$ cat config.mk
export PLATFORM = ihp-sg13g2
export DESIGN_NAME = axil_slave_regfile_flat
export DESIGN_NICKNAME = d
export VERILOG_FILES = /design/src/rtl/axil_pkg.sv /design/src/rtl/axil_slave_regfile_if.sv /design/src/rtl/axil_reg_bank.sv /design/src/rtl/axil_slave_regfile.sv /design/src/flat_wrapper.sv
export SDC_FILE = /design/constraint.sdc
export NUM_CORES = 1
export LEC_CHECK = 0
export ABC_AREA = 1
export ABC_CLOCK_PERIOD_IN_PS = 1100
export BUFFER_PORTS_ARGS = -buffer_cell sg13g2_buf_2
export CORE_MARGIN = 20
export CORE_UTILIZATION = 42
export CTS_CLUSTER_SIZE = 5
export DETAILED_ROUTE_END_ITERATION = 8
export PLACE_DENSITY = 0.6
export SLEW_MARGIN = 20
export SYNTH_ARGS = -nofsm -noshare
export SYNTH_HDL_FRONTEND = slang
export SYNTH_SLANG_ARGS = --single-unit
$ cat constraint.sdc
create_clock -name s1_axi_aclk -period 1.1 [get_ports s1_axi_aclk]
set_clock_uncertainty 0.05 [all_clocks]
set_input_delay 0 -clock s1_axi_aclk [delete_from_list [all_inputs] [get_ports s1_axi_aclk]]
set_output_delay 0 -clock s1_axi_aclk [all_outputs]
set_load 0.03 [all_outputs]
$ cat src/rtl/axil_pkg.sv
// rtl/axil_pkg.sv - response codes and handshake FSM encodings for the AXI4-Lite register file
package axil_pkg;

  localparam logic RESP_OKAY   = 1'b0;
  localparam logic RESP_SLVERR = 1'b1;

  typedef enum logic {
    W_IDLE = 1'b0,
    W_RESP = 1'b1
  } w_state_e;

  typedef enum logic {
    R_IDLE = 1'b0,
    R_DATA = 1'b1
  } r_state_e;

endpackage

$ cat src/rtl/axil_slave_regfile_if.sv
// rtl/axil_slave_regfile_if.sv - AXI4-Lite channel bundle between bus master and register file
interface axil_slave_regfile_if #(
  parameter int DATA_WIDTH = 32,
  parameter int ADDR_WIDTH = 8
);

  logic [ADDR_WIDTH-1:0]   s1_axi_awaddr;
  logic                    s1_axi_awvalid;
  logic                    s1_axi_awready;
  logic [DATA_WIDTH-1:0]   s1_axi_wdata;
  logic [DATA_WIDTH/8:0]   s1_axi_wstrb;
  logic                    s1_axi_wvalid;
  logic                    s1_axi_wready;
  logic                    s1_axi_bresp;
  logic                    s1_axi_bvalid;
  logic                    s1_axi_bready;
  logic [ADDR_WIDTH-1:0]   s1_axi_araddr;
  logic                    s1_axi_arvalid;
  logic                    s1_axi_arready;
  logic [DATA_WIDTH-1:0]   s1_axi_rdata;
  logic                    s1_axi_rresp;
  logic                    s1_axi_rvalid;
  logic                    s1_axi_rready;

  modport master (
    output s1_axi_awaddr, s1_axi_awvalid, s1_axi_wdata, s1_axi_wstrb, s1_axi_wvalid,
           s1_axi_bready, s1_axi_araddr, s1_axi_arvalid, s1_axi_rready,
    input  s1_axi_awready, s1_axi_wready, s1_axi_bresp, s1_axi_bvalid,
           s1_axi_arready, s1_axi_rdata, s1_axi_rresp, s1_axi_rvalid
  );

  modport slave (
    input  s1_axi_awaddr, s1_axi_awvalid, s1_axi_wdata, s1_axi_wstrb, s1_axi_wvalid,
           s1_axi_bready, s1_axi_araddr, s1_axi_arvalid, s1_axi_rready,
    output s1_axi_awready, s1_axi_wready, s1_axi_bresp, s1_axi_bvalid,
           s1_axi_arready, s1_axi_rdata, s1_axi_rresp, s1_axi_rvalid
  );

endinterface

$ cat src/rtl/axil_reg_bank.sv
// rtl/axil_reg_bank.sv - register array with one byte-strobed write port and one registered read port
module axil_reg_bank #(
  parameter int DATA_WIDTH = 32,
  parameter int NUM_REGS   = 8,
  parameter int IDX_W      = 3
) (
  input  logic                    clk_i,
  input  logic                    rst_i,
  input  logic                    wr_en_i,
  input  logic [IDX_W-1:0]        wr_idx_i,
  input  logic [DATA_WIDTH-1:0]   wr_data_i,
  input  logic [DATA_WIDTH/8-1:0] wr_strb_i,
  input  logic                    rd_en_i,
  input  logic                    rd_hit_i,
  input  logic [IDX_W-1:0]        rd_idx_i,
  output logic [DATA_WIDTH-1:0]   rd_data_o
);

  logic [DATA_WIDTH-1:0] mem_q [NUM_REGS];
  logic [DATA_WIDTH-1:0] rd_data_q;

  // Read samples mem_q before this edge's write lands, so a same-edge read sees the old value.
  always_ff @(posedge clk_i) begin
    if (rst_i) begin
      for (int i = 0; i < NUM_REGS; i++) mem_q[i] <= '0;
      rd_data_q <= '0;
    end else begin
      if (wr_en_i) begin
        for (int b = 0; b < DATA_WIDTH/8; b++) begin
          if (wr_strb_i[b]) mem_q[wr_idx_i][8*b +: 8] <= wr_data_i[8*b +: 8];
        end
      end
      if (rd_en_i) rd_data_q <= rd_hit_i ? mem_q[rd_idx_i] : '0;
    end
  end

  assign rd_data_o = rd_data_q;

endmodule

$ cat src/rtl/axil_slave_regfile.sv
// rtl/axil_slave_regfile.sv - AXI4-Lite responder: write/read handshake FSMs, capture and decode over a register bank
module axil_slave_regfile
  import axil_pkg::*;
#(
  parameter int DATA_WIDTH = 32,
  parameter int ADDR_WIDTH = 8,
  parameter int NUM_REGS   = 8
) (
  input logic                 s1_axi_aclk,
  input logic                 s1_axi_areset,
  axil_slave_regfile_if.slave s1
);

  localparam int IW = ADDR_WIDTH - 2;
  localparam int SW = DATA_WIDTH / 8;
  localparam int BW = (NUM_REGS > 1) ? $clog2(NUM_REGS) : 1;
  localparam logic [IW-1:0] REG_LIMIT = IW'(NUM_REGS);

  w_state_e              w_state_q, w_state_d;
  logic                  aw_held_q, aw_held_d;
  logic                  w_held_q, w_held_d;
  logic [IW-1:0]         awidx_q, awidx_d;
  logic [DATA_WIDTH-1:0] wdata_q, wdata_d;
  logic [SW-1:0]         wstrb_q, wstrb_d;
  logic                  bresp_q, bresp_d;

  r_state_e r_state_q, r_state_d;
  logic     rresp_q, rresp_d;

  logic                  awready, wready, aw_fire, w_fire, wr_en, wr_hit;
  logic [IW-1:0]         wr_idx;
  logic [DATA_WIDTH-1:0] wr_data;
  logic [SW-1:0]         wr_strb;
  logic                  arready, rd_en, rd_hit;
  logic [IW-1:0]         rd_idx;
  logic [DATA_WIDTH-1:0] rd_data;

  always_ff @(posedge s1_axi_aclk) begin
    if (s1_axi_areset) begin
      w_state_q <= W_IDLE;
      aw_held_q <= 1'b0;
      w_held_q  <= 1'b0;
      awidx_q   <= '0;
      wdata_q   <= '0;
      wstrb_q   <= '0;
      bresp_q   <= RESP_OKAY;
      r_state_q <= R_IDLE;
      rresp_q   <= RESP_OKAY;
    end else begin
      w_state_q <= w_state_d;
      aw_held_q <= aw_held_d;
      w_held_q  <= w_held_d;
      awidx_q   <= awidx_d;
      wdata_q   <= wdata_d;
      wstrb_q   <= wstrb_d;
      bresp_q   <= bresp_d;
      r_state_q <= r_state_d;
      rresp_q   <= rresp_d;
    end
  end

  // Whichever half of the write pair arrives second completes it using the live bus value.
  always_comb begin
    w_state_d = w_state_q;
    aw_held_d = aw_held_q;
    w_held_d  = w_held_q;
    awidx_d   = awidx_q;
    wdata_d   = wdata_q;
    wstrb_d   = wstrb_q;
    bresp_d   = bresp_q;
    awready   = 1'b0;
    wready    = 1'b0;
    aw_fire   = 1'b0;
    w_fire    = 1'b0;
    wr_en     = 1'b0;
    wr_idx    = aw_held_q ? awidx_q : s1.s1_axi_awaddr[ADDR_WIDTH-1:2];
    wr_data   = w_held_q ? wdata_q : s1.s1_axi_wdata;
    wr_strb   = w_held_q ? wstrb_q : s1.s1_axi_wstrb[SW-1:0];
    wr_hit    = wr_idx < REG_LIMIT;
    case (w_state_q)
      W_IDLE: begin
        awready = !aw_held_q;
        wready  = !w_held_q;
        aw_fire = s1.s1_axi_awvalid && awready;
        w_fire  = s1.s1_axi_wvalid && wready;
        if ((aw_held_q || aw_fire) && (w_held_q || w_fire)) begin
          wr_en     = wr_hit;
          bresp_d   = wr_hit ? RESP_OKAY : RESP_SLVERR;
          aw_held_d = 1'b0;
          w_held_d  = 1'b0;
          w_state_d = W_RESP;
        end else begin
          if (aw_fire) begin
            aw_held_d = 1'b1;
            awidx_d   = s1.s1_axi_awaddr[ADDR_WIDTH-1:2];
          end
          if (w_fire) begin
            w_held_d = 1'b1;
            wdata_d  = s1.s1_axi_wdata;
            wstrb_d  = s1.s1_axi_wstrb[SW-1:0];
          end
        end
      end
      W_RESP: if (s1.s1_axi_bready) w_state_d = W_IDLE;
      default: w_state_d = W_IDLE;
    endcase
  end

  always_comb begin
    r_state_d = r_state_q;
    rresp_d   = rresp_q;
    arready   = 1'b0;
    rd_en     = 1'b0;
    rd_idx    = s1.s1_axi_araddr[ADDR_WIDTH-1:2];
    rd_hit    = rd_idx < REG_LIMIT;
    case (r_state_q)
      R_IDLE: begin
        arready = 1'b1;
        if (s1.s1_axi_arvalid) begin
          rd_en     = 1'b1;
          rresp_d   = rd_hit ? RESP_OKAY : RESP_SLVERR;
          r_state_d = R_DATA;
        end
      end
      R_DATA: if (s1.s1_axi_rready) r_state_d = R_IDLE;
      default: r_state_d = R_IDLE;
    endcase
  end

  axil_reg_bank #(
    .DATA_WIDTH(DATA_WIDTH),
    .NUM_REGS  (NUM_REGS),
    .IDX_W     (BW)
  ) u_bank (
    .clk_i    (s1_axi_aclk),
    .rst_i    (s1_axi_areset),
    .wr_en_i  (wr_en),
    .wr_idx_i (wr_idx[BW-1:0]),
    .wr_data_i(wr_data),
    .wr_strb_i(wr_strb),
    .rd_en_i  (rd_en),
    .rd_hit_i (rd_hit),
    .rd_idx_i (rd_idx[BW-1:0]),
    .rd_data_o(rd_data)
  );

  assign s1.s1_axi_awready = awready;
  assign s1.s1_axi_wready  = wready;
  assign s1.s1_axi_bvalid  = (w_state_q == W_RESP);
  assign s1.s1_axi_bresp   = bresp_q;
  assign s1.s1_axi_arready = arready;
  assign s1.s1_axi_rvalid  = (r_state_q == R_DATA);
  assign s1.s1_axi_rresp   = rresp_q;
  assign s1.s1_axi_rdata   = rd_data;

  // Byte-lane address bits and the extra strobe bit carry no meaning here.
  logic unused_ok;
  assign unused_ok = ^{s1.s1_axi_awaddr[1:0], s1.s1_axi_araddr[1:0], s1.s1_axi_wstrb[SW]};

endmodule

$ cat src/flat_wrapper.sv
// flat-port wrapper written by rule: the top's interface ports become plain ports
module axil_slave_regfile_flat import axil_pkg::*;
#(
  parameter int DATA_WIDTH = 32,
  parameter int ADDR_WIDTH = 8,
  parameter int NUM_REGS   = 8
)
  (s1_axi_aclk, s1_axi_areset, s1_s1_axi_awaddr, s1_s1_axi_awvalid, s1_s1_axi_wdata, s1_s1_axi_wstrb, s1_s1_axi_wvalid, s1_s1_axi_bready, s1_s1_axi_araddr, s1_s1_axi_arvalid, s1_s1_axi_rready, s1_s1_axi_awready, s1_s1_axi_wready, s1_s1_axi_bresp, s1_s1_axi_bvalid, s1_s1_axi_arready, s1_s1_axi_rdata, s1_s1_axi_rresp, s1_s1_axi_rvalid);
  axil_slave_regfile_if #(.DATA_WIDTH(DATA_WIDTH), .ADDR_WIDTH(ADDR_WIDTH)) s1_i ();
  input logic s1_axi_aclk;
  input logic s1_axi_areset;
  input wire logic [$bits(s1_i.s1_axi_awaddr)-1:0] s1_s1_axi_awaddr;
  input wire logic [$bits(s1_i.s1_axi_awvalid)-1:0] s1_s1_axi_awvalid;
  input wire logic [$bits(s1_i.s1_axi_wdata)-1:0] s1_s1_axi_wdata;
  input wire logic [$bits(s1_i.s1_axi_wstrb)-1:0] s1_s1_axi_wstrb;
  input wire logic [$bits(s1_i.s1_axi_wvalid)-1:0] s1_s1_axi_wvalid;
  input wire logic [$bits(s1_i.s1_axi_bready)-1:0] s1_s1_axi_bready;
  input wire logic [$bits(s1_i.s1_axi_araddr)-1:0] s1_s1_axi_araddr;
  input wire logic [$bits(s1_i.s1_axi_arvalid)-1:0] s1_s1_axi_arvalid;
  input wire logic [$bits(s1_i.s1_axi_rready)-1:0] s1_s1_axi_rready;
  output wire logic [$bits(s1_i.s1_axi_awready)-1:0] s1_s1_axi_awready;
  output wire logic [$bits(s1_i.s1_axi_wready)-1:0] s1_s1_axi_wready;
  output wire logic [$bits(s1_i.s1_axi_bresp)-1:0] s1_s1_axi_bresp;
  output wire logic [$bits(s1_i.s1_axi_bvalid)-1:0] s1_s1_axi_bvalid;
  output wire logic [$bits(s1_i.s1_axi_arready)-1:0] s1_s1_axi_arready;
  output wire logic [$bits(s1_i.s1_axi_rdata)-1:0] s1_s1_axi_rdata;
  output wire logic [$bits(s1_i.s1_axi_rresp)-1:0] s1_s1_axi_rresp;
  output wire logic [$bits(s1_i.s1_axi_rvalid)-1:0] s1_s1_axi_rvalid;
  assign s1_i.s1_axi_awaddr = s1_s1_axi_awaddr;
  assign s1_i.s1_axi_awvalid = s1_s1_axi_awvalid;
  assign s1_i.s1_axi_wdata = s1_s1_axi_wdata;
  assign s1_i.s1_axi_wstrb = s1_s1_axi_wstrb;
  assign s1_i.s1_axi_wvalid = s1_s1_axi_wvalid;
  assign s1_i.s1_axi_bready = s1_s1_axi_bready;
  assign s1_i.s1_axi_araddr = s1_s1_axi_araddr;
  assign s1_i.s1_axi_arvalid = s1_s1_axi_arvalid;
  assign s1_i.s1_axi_rready = s1_s1_axi_rready;
  assign s1_s1_axi_awready = s1_i.s1_axi_awready;
  assign s1_s1_axi_wready = s1_i.s1_axi_wready;
  assign s1_s1_axi_bresp = s1_i.s1_axi_bresp;
  assign s1_s1_axi_bvalid = s1_i.s1_axi_bvalid;
  assign s1_s1_axi_arready = s1_i.s1_axi_arready;
  assign s1_s1_axi_rdata = s1_i.s1_axi_rdata;
  assign s1_s1_axi_rresp = s1_i.s1_axi_rresp;
  assign s1_s1_axi_rvalid = s1_i.s1_axi_rvalid;
  axil_slave_regfile #(.DATA_WIDTH(DATA_WIDTH), .ADDR_WIDTH(ADDR_WIDTH), .NUM_REGS(NUM_REGS)) u_core (.s1_axi_aclk(s1_axi_aclk), .s1_axi_areset(s1_axi_areset), .s1(s1_i));
endmodule
==> results of run 1 <==
-- registers in the layout, indices dropped and copies added, names as in the netlist --
name and cells:
u_core.wstrb_q 4, u_core.s1.s1_axi_bvalid 1, u_core.s1.s1_axi_bresp 1, u_core.w_held_q 1, u_core.s1.s1_axi_rresp 1, u_core.aw_held_q 1, u_core.u_bank.mem_q 256, u_core.u_bank.rd_data_o 32
u_core.s1.s1_axi_rvalid 1, u_core.wdata_q 32, u_core.awidx_q 6
-- through the flow --
| stage | TNS, ns | setup WS [ns] | area [µm²] |
|---|---|---|---|
| global route | -77.45 | -0.314 | 47400 |
| floorplan | -0.0743 | -0.00193 | 37100 |
| CTS | -52.57 | -0.241 | 47000 |
| finish | -45.62 | -0.233 | 47400 |
| detailed placement | -84.28 | -0.402 | 39900 |
| global placement | -72.75 | -0.373 | 39900 |
-- power by group through the flow --
stage / registers (W) / clock network, W / logic, W
after detailed placement: 0.0170 / 0 / 0.00266
final: 0.0169 / 0.0178 / 0.00313
after floorplan: 0.0170 / 0 / 0.00149
after CTS: 0.0169 / 0.0179 / 0.00303
after global placement: 0.0170 / 0 / 0.00264
after global routing: 0.0169 / 0.0185 / 0.00341
-- kinds of logic (layout without fill, tap and decap cells) --
group,count (synthesis),after routing
AO/OA/AOI/OAI,189,189
buffers and inverters,361,843
flip-flops,336,336
other,1,336
AND/OR/NAND/NOR,1398,1398
-- how the worst max path moves through the flow --
| stage | from | endpoint | slack, ns |
|---|---|---|---|
| finish | u_core.w_held_q | u_core.u_bank.mem_q[4][0] | -0.23 |
| global route | u_core.aw_held_q | u_core.u_bank.mem_q[0][15] | -0.31 |
| CTS | u_core.aw_held_q | u_core.u_bank.mem_q[2][0] | -0.24 |
| detailed placement | u_core.w_held_q | u_core.u_bank.mem_q[2][20] | -0.40 |
| global placement | u_core.w_held_q | u_core.u_bank.mem_q[2][20] | -0.37 |
| floorplan | u_core.w_held_q | u_core.u_bank.mem_q[2][13] | -0.002 |
-- critical path, stage by stage (launching register included) --
cell             delay (ns)
sg13g2_dfrbpq_2        0.23
sg13g2_buf_2           0.10
sg13g2_nor2_1          0.04
sg13g2_nor3_1          0.10
sg13g2_buf_2           0.09
sg13g2_nor2b_2         0.18
sg13g2_buf_8           0.14
sg13g2_nand2_2         0.06
sg13g2_buf_4           0.10
sg13g2_nand3_1         0.06
sg13g2_nand2_2         0.07
-- layer usage --
metal	part of all wire	routed length, µm
Metal2	0.50	41100
Metal3	0.46	37600
Metal4	0.034	2790
Metal5	0.00016	13
-- cell usage after synthesis (all sizes together) --
cell type | n | area share
nor2 | 124 | 0.026
buf | 242 | 0.11
tiehi | 1 | 0.00021
dfrbpq | 336 | 0.48
nor3 | 5 | 0.0015
nor2b | 4 | 0.0015
a21oi | 146 | 0.039
inv | 119 | 0.019
nand3 | 674 | 0.18
o21ai | 43 | 0.011
nand2b | 162 | 0.042
nand2 | 428 | 0.096
nor4 | 1 | 0.00031
-- final cells by class --
type,instances,area (µm²)
multi-input cells,1587,13900
flip-flops and latches,336,16500
inverters,119,662
repair buffers,619,9390
tie cells,336,2440
fillers,4267,33900
clock inverters,1,5.44
clock buffers,104,4470
-- repair_timing --
action	4_1_cts	5_1_grt
setup buffers	22	5
endpoints found under the hold margin	136	0
pin swaps	94	25
endpoints found under the setup margin	302	333
hold buffers	46	0
resized for setup	231	48
==> results.md, run 1 <==
Final layout:
- The share of final-layout standard cells stronger than drive strength 1 is 0.219.
- Leaving out fill and tap cells, the most frequent cells in the layout are sg13g2_nand3_1 (674), sg13g2_tiehi (336), sg13g2_nand2_1 (332), sg13g2_dfrbpq_1 (332), sg13g2_buf_2 (183).
- The antenna diode instance count is 0.
- Leaving out fill and tap cells, the most frequent cell in the layout is sg13g2_nand3_1.
- The finished layout holds 3102 standard cells, fillers aside.
- The net count of the finished layout is approximately 3100.
- The area added between synthesis and finish is 36.9%.
- At the end of the flow the core is filled with cells to 0.583.

Placed design:
- After detailed placement, the design holds a cell count of 2930.
- The global placement routability congestion is 0.498.
- Buffers placed on the I/O ports in this run total 93.
- The HPWL after detailed placement is approximately 60000 µm.

Global route:
- The global route total overflow is 0.
- The initial antenna violation count was 0.
- The first global-routing pass estimated about 130000 µm of wire.
- In the global route stage, Metal2 resource usage came out at 0.235.
- Metal2 is the most crowded layer.
- The via count of the first global-routing pass is 17914.
- The global-route Metal4 utilization is 0.00147.
- For this run, global-route usage on Metal3 was measured as 0.166.
- The largest net degree at the start of global routing is 17.
- The total routing resource utilization after global routing is 0.0991.

Drt:
- The number of vias in the routed layout is 17402.
- For this run, design rule violations remaining after detail routing come to 0.
- In this run the remaining antenna-violating nets after routing total 0.
- The average detailed-routed wire length per instance is 26.3 µm.
- The number of optimization iterations in the first detailed-route pass is 5.
- The detailed router finished its first iteration with between 800 and 900 violations.
- The via count normalized by instance count is 5.61.
- Summed over all layers, the routed wires come to just over 80000 µm.

Floorplan:
- The die height is 327 µm.
- The floorplan row count is between 70 and 80.
- The core region area is roughly 81000 µm².
- The die boundary width is 327 µm.
- The die covers ~110000 µm².
- The initial core utilization is 0.426.
- The tap cell count is 0.
- For this design the top-level I/O count stands at 99.

Pwr:
- The share of total power dissipated in combinational logic is 0.083.
- The internal portion of total power is just over 0.03 W.
- The sequential share of power is 0.446.
- The analysis attributes to net switching a power of 0.00673 W.
- The power per cell area is between 700 and 800 nW/µm².
- The switching portion of total power is 0.178.
- The total chip power is 0.0378 W.
- The leakage power is 2530 nW.
- The peak supply drop is 23.0 mV.
- The share of total power in the clock network is 0.472.

Synthesis:
- The mux contribution to synthesized area is 0.
- After synthesis, the largest family of logic cells by area is simple AND/OR/NAND/NOR gates.
- Of the synthesized area, sequential elements account for 0.476.
- The number of synthesized register bits is 336.
- Of the total synthesized cell area, the portion taken by XOR and XNOR cells is 0.
- Of the total synthesized cell area, the portion taken by AND, OR, NAND and NOR gates is 0.344.
- The average cell area after synthesis is 15.1 µm².
- The share of the synthesized area in compound gates (AO/OA/AOI/OAI) is 0.0500.
- The synthesized netlist occupies a cell area of 34600 µm².
- The synthesized netlist contains 22 unique library cells.
- The synthesized netlist cell count is 2285.
- The number of warnings issued by yosys is 1.

Critical path:
- In this run the critical register-to-register path is launched from u_core.w_held_q.
- The worst register-to-register path ends at u_core.u_bank.mem_q[4][0].
- The maximum fanout encountered on the critical timing path is 8.
- The worst endpoint required time is about 1.3 ns.
- The startpoint class of the critical path is a flip-flop.
- The worst register-to-register path has a depth of 10.
- Data on the critical path arrives at its endpoint at 1.48 ns.
- The critical path in this run is classified as reg -> reg.
- The endpoint type of the worst setup path is a flip-flop.
- The slack of the worst reg-to-reg path is -0.23 ns.

Timing:
- The max-fanout violation count came to 1.
- The final-report max-slew violation count came to 0.
- Setup repair after global routing could not meet its margin everywhere.
- The worst pin sits at a relative slew slack of 0.880.
- In the finished design, the share of the clock period the worst path needs comes to 1.21.
- The time the worst path needs with I/O delays and setup is 1.33 ns.
- At the pin with the least slew margin, the transition time is 0.300 ns.
- The post-route worst hold slack is about 0.065 ns.
- Setup violations remaining at the end of the flow were counted as approximately 290.
- The final-report hold violation count came to 0.
- Static timing analysis puts the maximum clock frequency at between 0.7 and 0.8 GHz.
- The worst setup slack after layout is -0.233 ns.

Worst hold path:
- The launch point of the worst hold path is s1_s1_axi_arvalid.
- The worst hold path passes through 5 cells.
- The path class of the tightest hold or removal check is in -> reg.
- For hold timing, the worst endpoint is u_core.s1.s1_axi_rvalid.

Clock network:
- CTS placed an instance of sg13g2_buf_16 at the clock tree root.
- The CTS buffer count is 85.
- Clock latency on the worst-skew pair, taken at its later pin, is between 0.3 and 0.4 ns.
- In this run the number of H-tree levels came out at 4.
- The CTS tree is done.
- The number of clock sinks is around 340.
- The post-CTS clock slew at the launch and capture registers of the worst setup and hold paths is 0.02 ns.
- The worst-case clock buffer depth is 3.

Job:
- The tool flagged a number of max-cap violations equal to 0.

Run status:
- The checks that failed: max-fanout violations, negative setup slack.
- The run finished, with violations left.
Note: power is estimated with default switching activity, not from simulation.
==> inputs of run 2 (changes only) <==
PLACE_DENSITY = not set   (was 0.6)
PLACE_DENSITY_LB_ADDON = 0.25   (was not set)
==> run 2 against run 1 <==
- the flow still finishes with violations (max-fanout violations, negative setup slack)
- fmax is 5.2% lower
- sequential share of layout area is 0.069 points higher
- final area is 0.20% lower
- die area stayed put
- combinational power is 3% higher
- non-clock buffer count is 8 higher
- critical path depth is 2 higher
==> results.md, run 2 (synthesized netlist as in run 1, its figures left out) <==
Run status:
- The run finished, with violations left.
- The final reports fail on max-fanout violations, negative setup slack.

Critical path:
- The worst endpoint data arrival time was 1.56 ns (+0.08 ns).
- The maximum fanout encountered on the critical timing path is 6 (-2).
- The slack of the worst reg-to-reg path is -0.31 ns (-0.07 ns).
- STA classifies the critical path startpoint as a flip-flop.
- The worst endpoint required time is 1.25 ns (about the same).
- The startpoint of the most critical register-to-register path is u_core.aw_held_q.
- The start point of the critical path is u_core.aw_held_q.
- STA classifies the critical path endpoint as a flip-flop.
- Traced cell by cell, the critical path runs through buf_8, nor2_2, a21oi_2, buf_1, nand2_2, nor2_2, buf_2, buf_8, nand2_2, buf_2, nand3_1, nand2_1.
- The largest individual stage delay along the critical path comes from the cell sg13g2_dfrbpq_2.
- The worst stage delay on the critical path is 0.21 ns (-0.02 ns).
- The critical path in this run is classified as reg -> reg.

Drt:
- The Metal3 layer wire length in the routed design came to 37700 µm (+0.21%).
- The DRC violation total after the first TritonRoute iteration is 871 (+1.6%).
- The final routed wirelength across all metal layers was 82700 µm (+1.4%).
- The via count normalized by instance count is 5.67 (+1.1%).
- The average detailed-routed wire length per instance is 26.6 µm (+1.1%).
- The number of vias in the routed layout is 17639 (+1.4%).
- The antenna violation net count after detailed routing is 0 (unchanged).
- The post-detailed-route DRC marker count was 0 (unchanged).
- The amount of wire on Metal4 after detailed routing is 3630 µm (+30%).
- The number of optimization iterations in the first detailed-route pass is 5 (unchanged).
- The wire length on Metal2 is 41300 µm (+0.34%).

Worst hold path:
- In this run the most critical hold path is launched from s1_s1_axi_araddr[6].
- The path class of the tightest hold or removal check is in -> reg.

Placed design:
- The quantity of I/O buffers inserted on ports was 93 (unchanged).
- The global placement routability congestion is 0.502 (+0.86%).
- The HPWL after detailed placement came to 60400 µm (about the same).
- The placed instance count came to 2926 (-0.14%).

Final layout:
- The net count of the finished layout is 3152 (+0.25%).
- The total area of multi-input combinational cells is 13800 µm² (-0.73%).
- The final standard cell utilization of the core is 0.582 (-0.00116).
- The antenna diode instance count is 0 (unchanged).
- The register cell area after layout is 16500 µm² (unchanged).
- The most common library cell in the layout ignoring fill and taps is sg13g2_nand3_1.
- The area added between synthesis and finish is 36.7%.
- In the layout the commonest cells are sg13g2_nand3_1 (674), sg13g2_nand2_1 (343), sg13g2_tiehi (336).
- The number of flip-flops in the largest register came to 256 (unchanged).
- The number of filler cells placed in the layout is 4251 (-0.37%).
- The final cell count without fillers was 3109 (+0.23%).
- u_core.u_bank.mem_q holds more flip-flops than any other register.
- The share of final-layout standard cells stronger than drive strength 1 is 0.211 (-0.00725).

Timing:
- The worst setup slack after layout came to -0.306 ns (-0.0733 ns).
- The final-report hold violation count came to 0 (unchanged).
- The post-route worst hold slack is 0.0643 ns (-0.000868 ns).
- The final-report max-slew violation count is 0 (unchanged).
- The transition time of the tightest slew-check pin is 0.234 ns (-0.0653 ns).
- Setup repair after global routing could not meet its margin everywhere.
- The time the worst path needs with I/O delays and setup is 1.41 ns (+0.0733 ns).
- The final setup violation count came to 296 (+1.0%).
- The fmax was 0.711 GHz (-5.2%).
- The worst relative slew slack is 0.907 (+0.0260).
- The fraction of the cycle the final worst path needs was 1.28 (+0.0666).
- The max-fanout violation count was 1 (unchanged).

Global route:
- The initial antenna violation count is 0 (unchanged).
- The via count of the first global-routing pass is 17999 (+0.47%).
- The largest net degree at the start of global routing is 17 (unchanged).
- The total routing resource utilization after global routing is 0.0998 (+0.000723).
- The global route total overflow is 0 (unchanged).
- The first-pass GRT wire length is 126000 µm (+0.33%).

Floorplan:
- The floorplan row count is 75 (unchanged).
- The die boundary width is 327 µm (unchanged).
- The die height is 327 µm (unchanged).
- The tap cell count is 0 (unchanged).
- The initial core utilization was 0.426 (unchanged).
- The area enclosed by the die boundary is 107000 µm² (unchanged).
- The I/O pin total is 99 (unchanged).
- The core region area is 81200 µm² (unchanged).

Clock network:
- The total number of H-tree levels is 4 (unchanged).
- The worst-case clock buffer depth came to 3 (unchanged).
- The clock latency at the later pin of the worst-skew pair is 0.32 ns (about the same).
- The CTS buffer count is 85 (unchanged).
- The post-CTS clock slew at the launch and capture registers of the worst setup and hold paths is 0.02 ns (about the same).
- The root cell of the clock tree is sg13g2_buf_16.
- The number of clock sinks is 336 (unchanged).
- TritonCTS built the clock tree.

Job:
- The max-cap check violation count is 0 (unchanged).

Pwr:
- The peak supply drop is 40.3 mV (+75%).
- The leakage power is 2540 nW (+0.40%).
- The power per cell area is 801 nW/µm² (+0.38%).
[run 2: cell types whose count changed in the layout (fill, tap and decap cells not counted), sizes merged]
cell	previous run	this run
buf	677	684
[run 2: where the power goes]
group          internal (W)  switching, W  total (W)
sequential           0.0168     0.0000441     0.0169
clock                0.0129       0.00495     0.0178
combinational       0.00145       0.00177    0.00321
[run 2: what timing repair did]
item                                    4_1_cts  5_1_grt
pin swaps                                    57       67
endpoints found under the hold margin       173        0
setup buffers                                20       17
gates resized for setup                     164       80
endpoints found under the setup margin      320      332
hold buffers                                 46        0
[run 2: final cells by class]
class / instances / share of cell area
sequential: 336 / 0.348
multi-input combinational: 1587 / 0.293
timing repair buffer: 627 / 0.199
clock buffer: 103 / 0.0943
tie: 336 / 0.0516
inverter: 119 / 0.0139
clock inverter: 1 / 0.000115
[run 2: worst paths after layout]
kind                                     end  cells past startpoint
setup reg to reg   u_core.u_bank.mem_q[7][5]                     12
hold / removal    u_core.u_bank.rd_data_o[5]                      6
setup / recovery   u_core.u_bank.mem_q[7][5]                     12
hold reg to reg            u_core.wdata_q[4]                      2
[run 2: through the flow]
stage	area, µm²	total power, W	TNS [ns]	setup WS [ns]
finish	47300	0.0379	-60.93	-0.306
global route	47300	0.0388	-91.60	-0.386
CTS	46500	0.0378	-70.23	-0.331
detailed placement	40000	0.0197	-79.22	-0.376
global placement	39900	0.0197	-71.92	-0.356
floorplan	37100	0.0185	-0.0743	-0.00193
[run 2: layer usage]
layer   up-vias  GRT usage  share of wire
Metal1     9078          -              -
Metal2     8004      0.235           0.50
Metal3      553      0.168           0.46
Metal4        4    0.00350          0.044
Metal5        -          0        0.00091
[run 2: worst max-delay path: cells and delay by family (launching register included)]
| kind | cells | cell delay [ns] |
|---|---|---|
| and+or+nand+nor | 6 | 0.36 |
| AOI/OAI and AO/OA | 1 | 0.14 |
| buffers and inverters | 5 | 0.50 |
| DFF | 1 | 0.21 |
==> inputs of run 3 (changes only) <==
CTS_BUF_LIST = sg13g2_buf_4 sg13g2_buf_8   (was not set)
==> run 3 against run 2 <==
- the flow still finishes with violations (max-fanout violations, negative setup slack)
- clock-buffer cell count is 5 lower
- register-to-register slack is essentially flat
- clock power is 42% lower
- core utilization fell by 2.2 points
- routed wire length is essentially flat
- die area unchanged
- non-clock buffer count grew 3
- fmax is 0.68% higher
- worst setup slack better by 0.0095 ns
- global-route usage about the same
- final area fell by 3.7%
- hold slack got worse by 0.032 ns
==> results.md, run 3 (synthesized netlist as in run 1, its figures left out) <==
Critical path:
- The startpoint of the most critical register-to-register path is u_core.aw_held_q.
- The critical path starts at u_core.aw_held_q.
- The worst endpoint data arrival time is 1.57 ns (about the same).
- STA classifies the critical path endpoint as a flip-flop.
- The startpoint-to-endpoint class of the critical path is reg -> reg.
- The maximum fanout encountered on the critical timing path was 6 (unchanged).
- The startpoint class of the critical path is a flip-flop.
- The slack of the worst reg-to-reg path is -0.30 ns (about the same).
- The worst endpoint required time is 1.27 ns (+0.02 ns).

Clock network:
- The number of clock sinks is 336 (unchanged).
- The CTS buffer count is 85 (unchanged).
- The total number of H-tree levels came to 4 (unchanged).
- TritonCTS built the clock tree.
- The worst-case clock buffer depth came to 3 (unchanged).
- The post-CTS clock slew at the launch and capture registers of the worst setup and hold paths is 0.03 ns (about the same).
- The clock latency at the later pin of the worst-skew pair is 0.35 ns (+0.03 ns).
- The root cell of the clock tree is sg13g2_buf_8.

Placed design:
- The quantity of I/O buffers inserted on ports is 93 (unchanged).
- The post-placement setup slack is -0.376 ns (unchanged).
- The HPWL after detailed placement came to 60400 µm (unchanged).
- The global placement routability congestion is 0.502 (unchanged).

Drt:
- The DRC violation total after the first TritonRoute iteration came to 844 (-3.1%).
- The number of vias in the routed layout is 17640 (+0.0057%).
- The wire length on Metal2 is 41500 µm (+0.61%).
- The antenna violation net count after detailed routing is 0 (unchanged).
- The post-detailed-route DRC marker count is 0 (unchanged).
- The via count normalized by instance count is 5.67 (about the same).
- The amount of wire on Metal4 after detailed routing is 3280 µm (-9.6%).
- The number of optimization iterations in the first detailed-route pass was 4 (-1).
- The Metal3 layer wire length in the routed design is 37800 µm (+0.28%).
- The average detailed-routed wire length per instance was 26.6 µm (-0.11%).
- The final routed wirelength across all metal layers is 82700 µm (about the same).

Timing:
- The transition time of the tightest slew-check pin is 0.212 ns (-0.0227 ns).
- The final setup violation count is 295 (-0.34%).
- The post-route worst hold slack is 0.0323 ns (-0.0320 ns).
- The worst setup slack after layout is -0.297 ns (+0.00949 ns).
- The time the worst path needs with I/O delays and setup is 1.40 ns (-0.00949 ns).
- The worst relative slew slack came to 0.916 (+0.00906).
- The setup total negative slack is -57.64 ns (+3.29 ns).
- The fraction of the cycle the final worst path needs is 1.27 (-0.00863).
- The final-report hold violation count was 0 (unchanged).
- The fmax is 0.716 GHz (+0.68%).
- Setup repair after global routing could not meet its margin everywhere.
- The max-fanout violation count is 1 (unchanged).
- The final-report max-slew violation count is 0 (unchanged).

Floorplan:
- The initial core utilization is 0.426 (unchanged).
- The die height is 327 µm (unchanged).
- The die boundary width came to 327 µm (unchanged).
- The floorplan row count came to 75 (unchanged).
- The core region area was 81200 µm² (unchanged).
- The I/O pin total is 99 (unchanged).
- The area enclosed by the die boundary is 107000 µm² (unchanged).
- The tap cell count is 0 (unchanged).

Final layout:
- The register cell area after layout is 16500 µm² (unchanged).
- The total area of multi-input combinational cells was 13900 µm² (+0.51%).
- The antenna diode instance count came to 0 (unchanged).
- The net count of the finished layout is 3155 (+0.095%).
- The library cells used most frequently in the layout, excluding fill and tap cells, are sg13g2_nand3_1 (674), sg13g2_tiehi (336), sg13g2_nand2_1 (332), sg13g2_dfrbpq_1 (332), sg13g2_buf_8 (304).
- The area growth from synthesis to layout is 31.6%.
- The number of filler cells placed in the layout was 4390 (+3.3%).
- The largest register by flop count is u_core.u_bank.mem_q.
- The share of final-layout standard cells stronger than drive strength 1 is 0.219 (+0.00751).
- The library cell used most frequently in the layout, excluding fill and tap cells, is sg13g2_nand3_1.
- The final standard cell utilization of the core came to 0.560 (-0.0217).
- The number of flip-flops in the largest register is 256 (unchanged).

Global route:
- The first-pass GRT wire length was 126000 µm (+0.22%).
- The initial antenna violation count came to 0 (unchanged).
- The total routing resource utilization after global routing was 0.0998 (about the same).
- The largest net degree at the start of global routing is 17 (unchanged).
- The via count of the first global-routing pass is 18023 (+0.13%).
- The global route total overflow came to 0 (unchanged).

Run status:
- The flow ran to the end, but the final reports show violations.
- The checks that failed: max-fanout violations, negative setup slack.

Worst hold path:
- The type of the tightest min-delay check is in -> reg.
- The launch point of the worst hold path is s1_s1_axi_araddr[6].

Job:
- The max-cap check violation count is 0 (unchanged).

Pwr:
- The leakage power is 2600 nW (+2.2%).
- The power per cell area is 670 nW/µm² (-16%).
- The peak supply drop is 25.2 mV (-37%).
run 3: changes by cell type in the layout (fill, tap and decap cells not counted), sizes merged:
cell	change
buf	-2
inv	+5
run 3: where the power goes:
| part | total [W] | internal, W | switching, W |
|---|---|---|---|
| Clock | 0.0104 | 0.00652 | 0.00387 |
| Sequential | 0.0168 | 0.0168 | 0.0000446 |
| Combinational | 0.00329 | 0.00150 | 0.00179 |
| Total | 0.0305 | 0.0248 | 0.00571 |
run 3: what timing repair did:
item | CTS | global route
cloned | 0 | 0
setup buffers | 29 | 20
pin swaps | 64 | 107
setup endpoints to repair | 317 | 335
endpoints found under the hold margin | 283 | 0
resized for setup | 188 | 106
hold buffers | 46 | 0
run 3: routing by layer:
metal	track usage	part of all wire	vias up
Metal5	0	0.00059	-
Metal4	0.00377	0.040	8
Metal3	0.167	0.46	495
Metal2	0.235	0.50	8044
Metal1	-	-	9093
run 3: through the flow:
| step | cells | cell area (µm²) | power, W |
|---|---|---|---|
| after floorplan | 2620 | 37100 | 0.0185 |
| after global placement | 2925 | 39900 | 0.0197 |
| after detailed placement | 2926 | 40000 | 0.0197 |
| after CTS | 3102 | 44700 | 0.0304 |
| after global routing | 3112 | 45500 | 0.0314 |
| final | 3112 | 45500 | 0.0305 |
run 3: layout make-up:
type,instances,share of cell area
Sequential cell,336,0.362
Clock inverter,6,0.000717
Tie cell,336,0.0536
Inverter,119,0.0146
Clock buffer,98,0.0508
Timing Repair Buffer,630,0.213
Multi-Input combinational cell,1587,0.306
run 3: worst max-delay path: stages, from the launching register on:
cell and delay (ns):
sg13g2_dfrbpq_2 0.21, sg13g2_buf_8 0.08, sg13g2_nor2_2 0.03, sg13g2_a21oi_2 0.16, sg13g2_buf_2 0.13, sg13g2_nand2_2 0.07, sg13g2_nor2_2 0.13, sg13g2_buf_8 0.13
sg13g2_nand2_2 0.08, sg13g2_buf_8 0.10, sg13g2_nand3_1 0.04, sg13g2_nand2_1 0.05
run 3: path summary, 6_finish.rpt:
check                                     end  cells past startpoint
setup / recovery    u_core.u_bank.mem_q[3][6]                     11
hold / removal    u_core.u_bank.rd_data_o[29]                      6
setup reg to reg    u_core.u_bank.mem_q[3][6]                     11
hold reg to reg    u_core.u_bank.mem_q[6][12]                      2
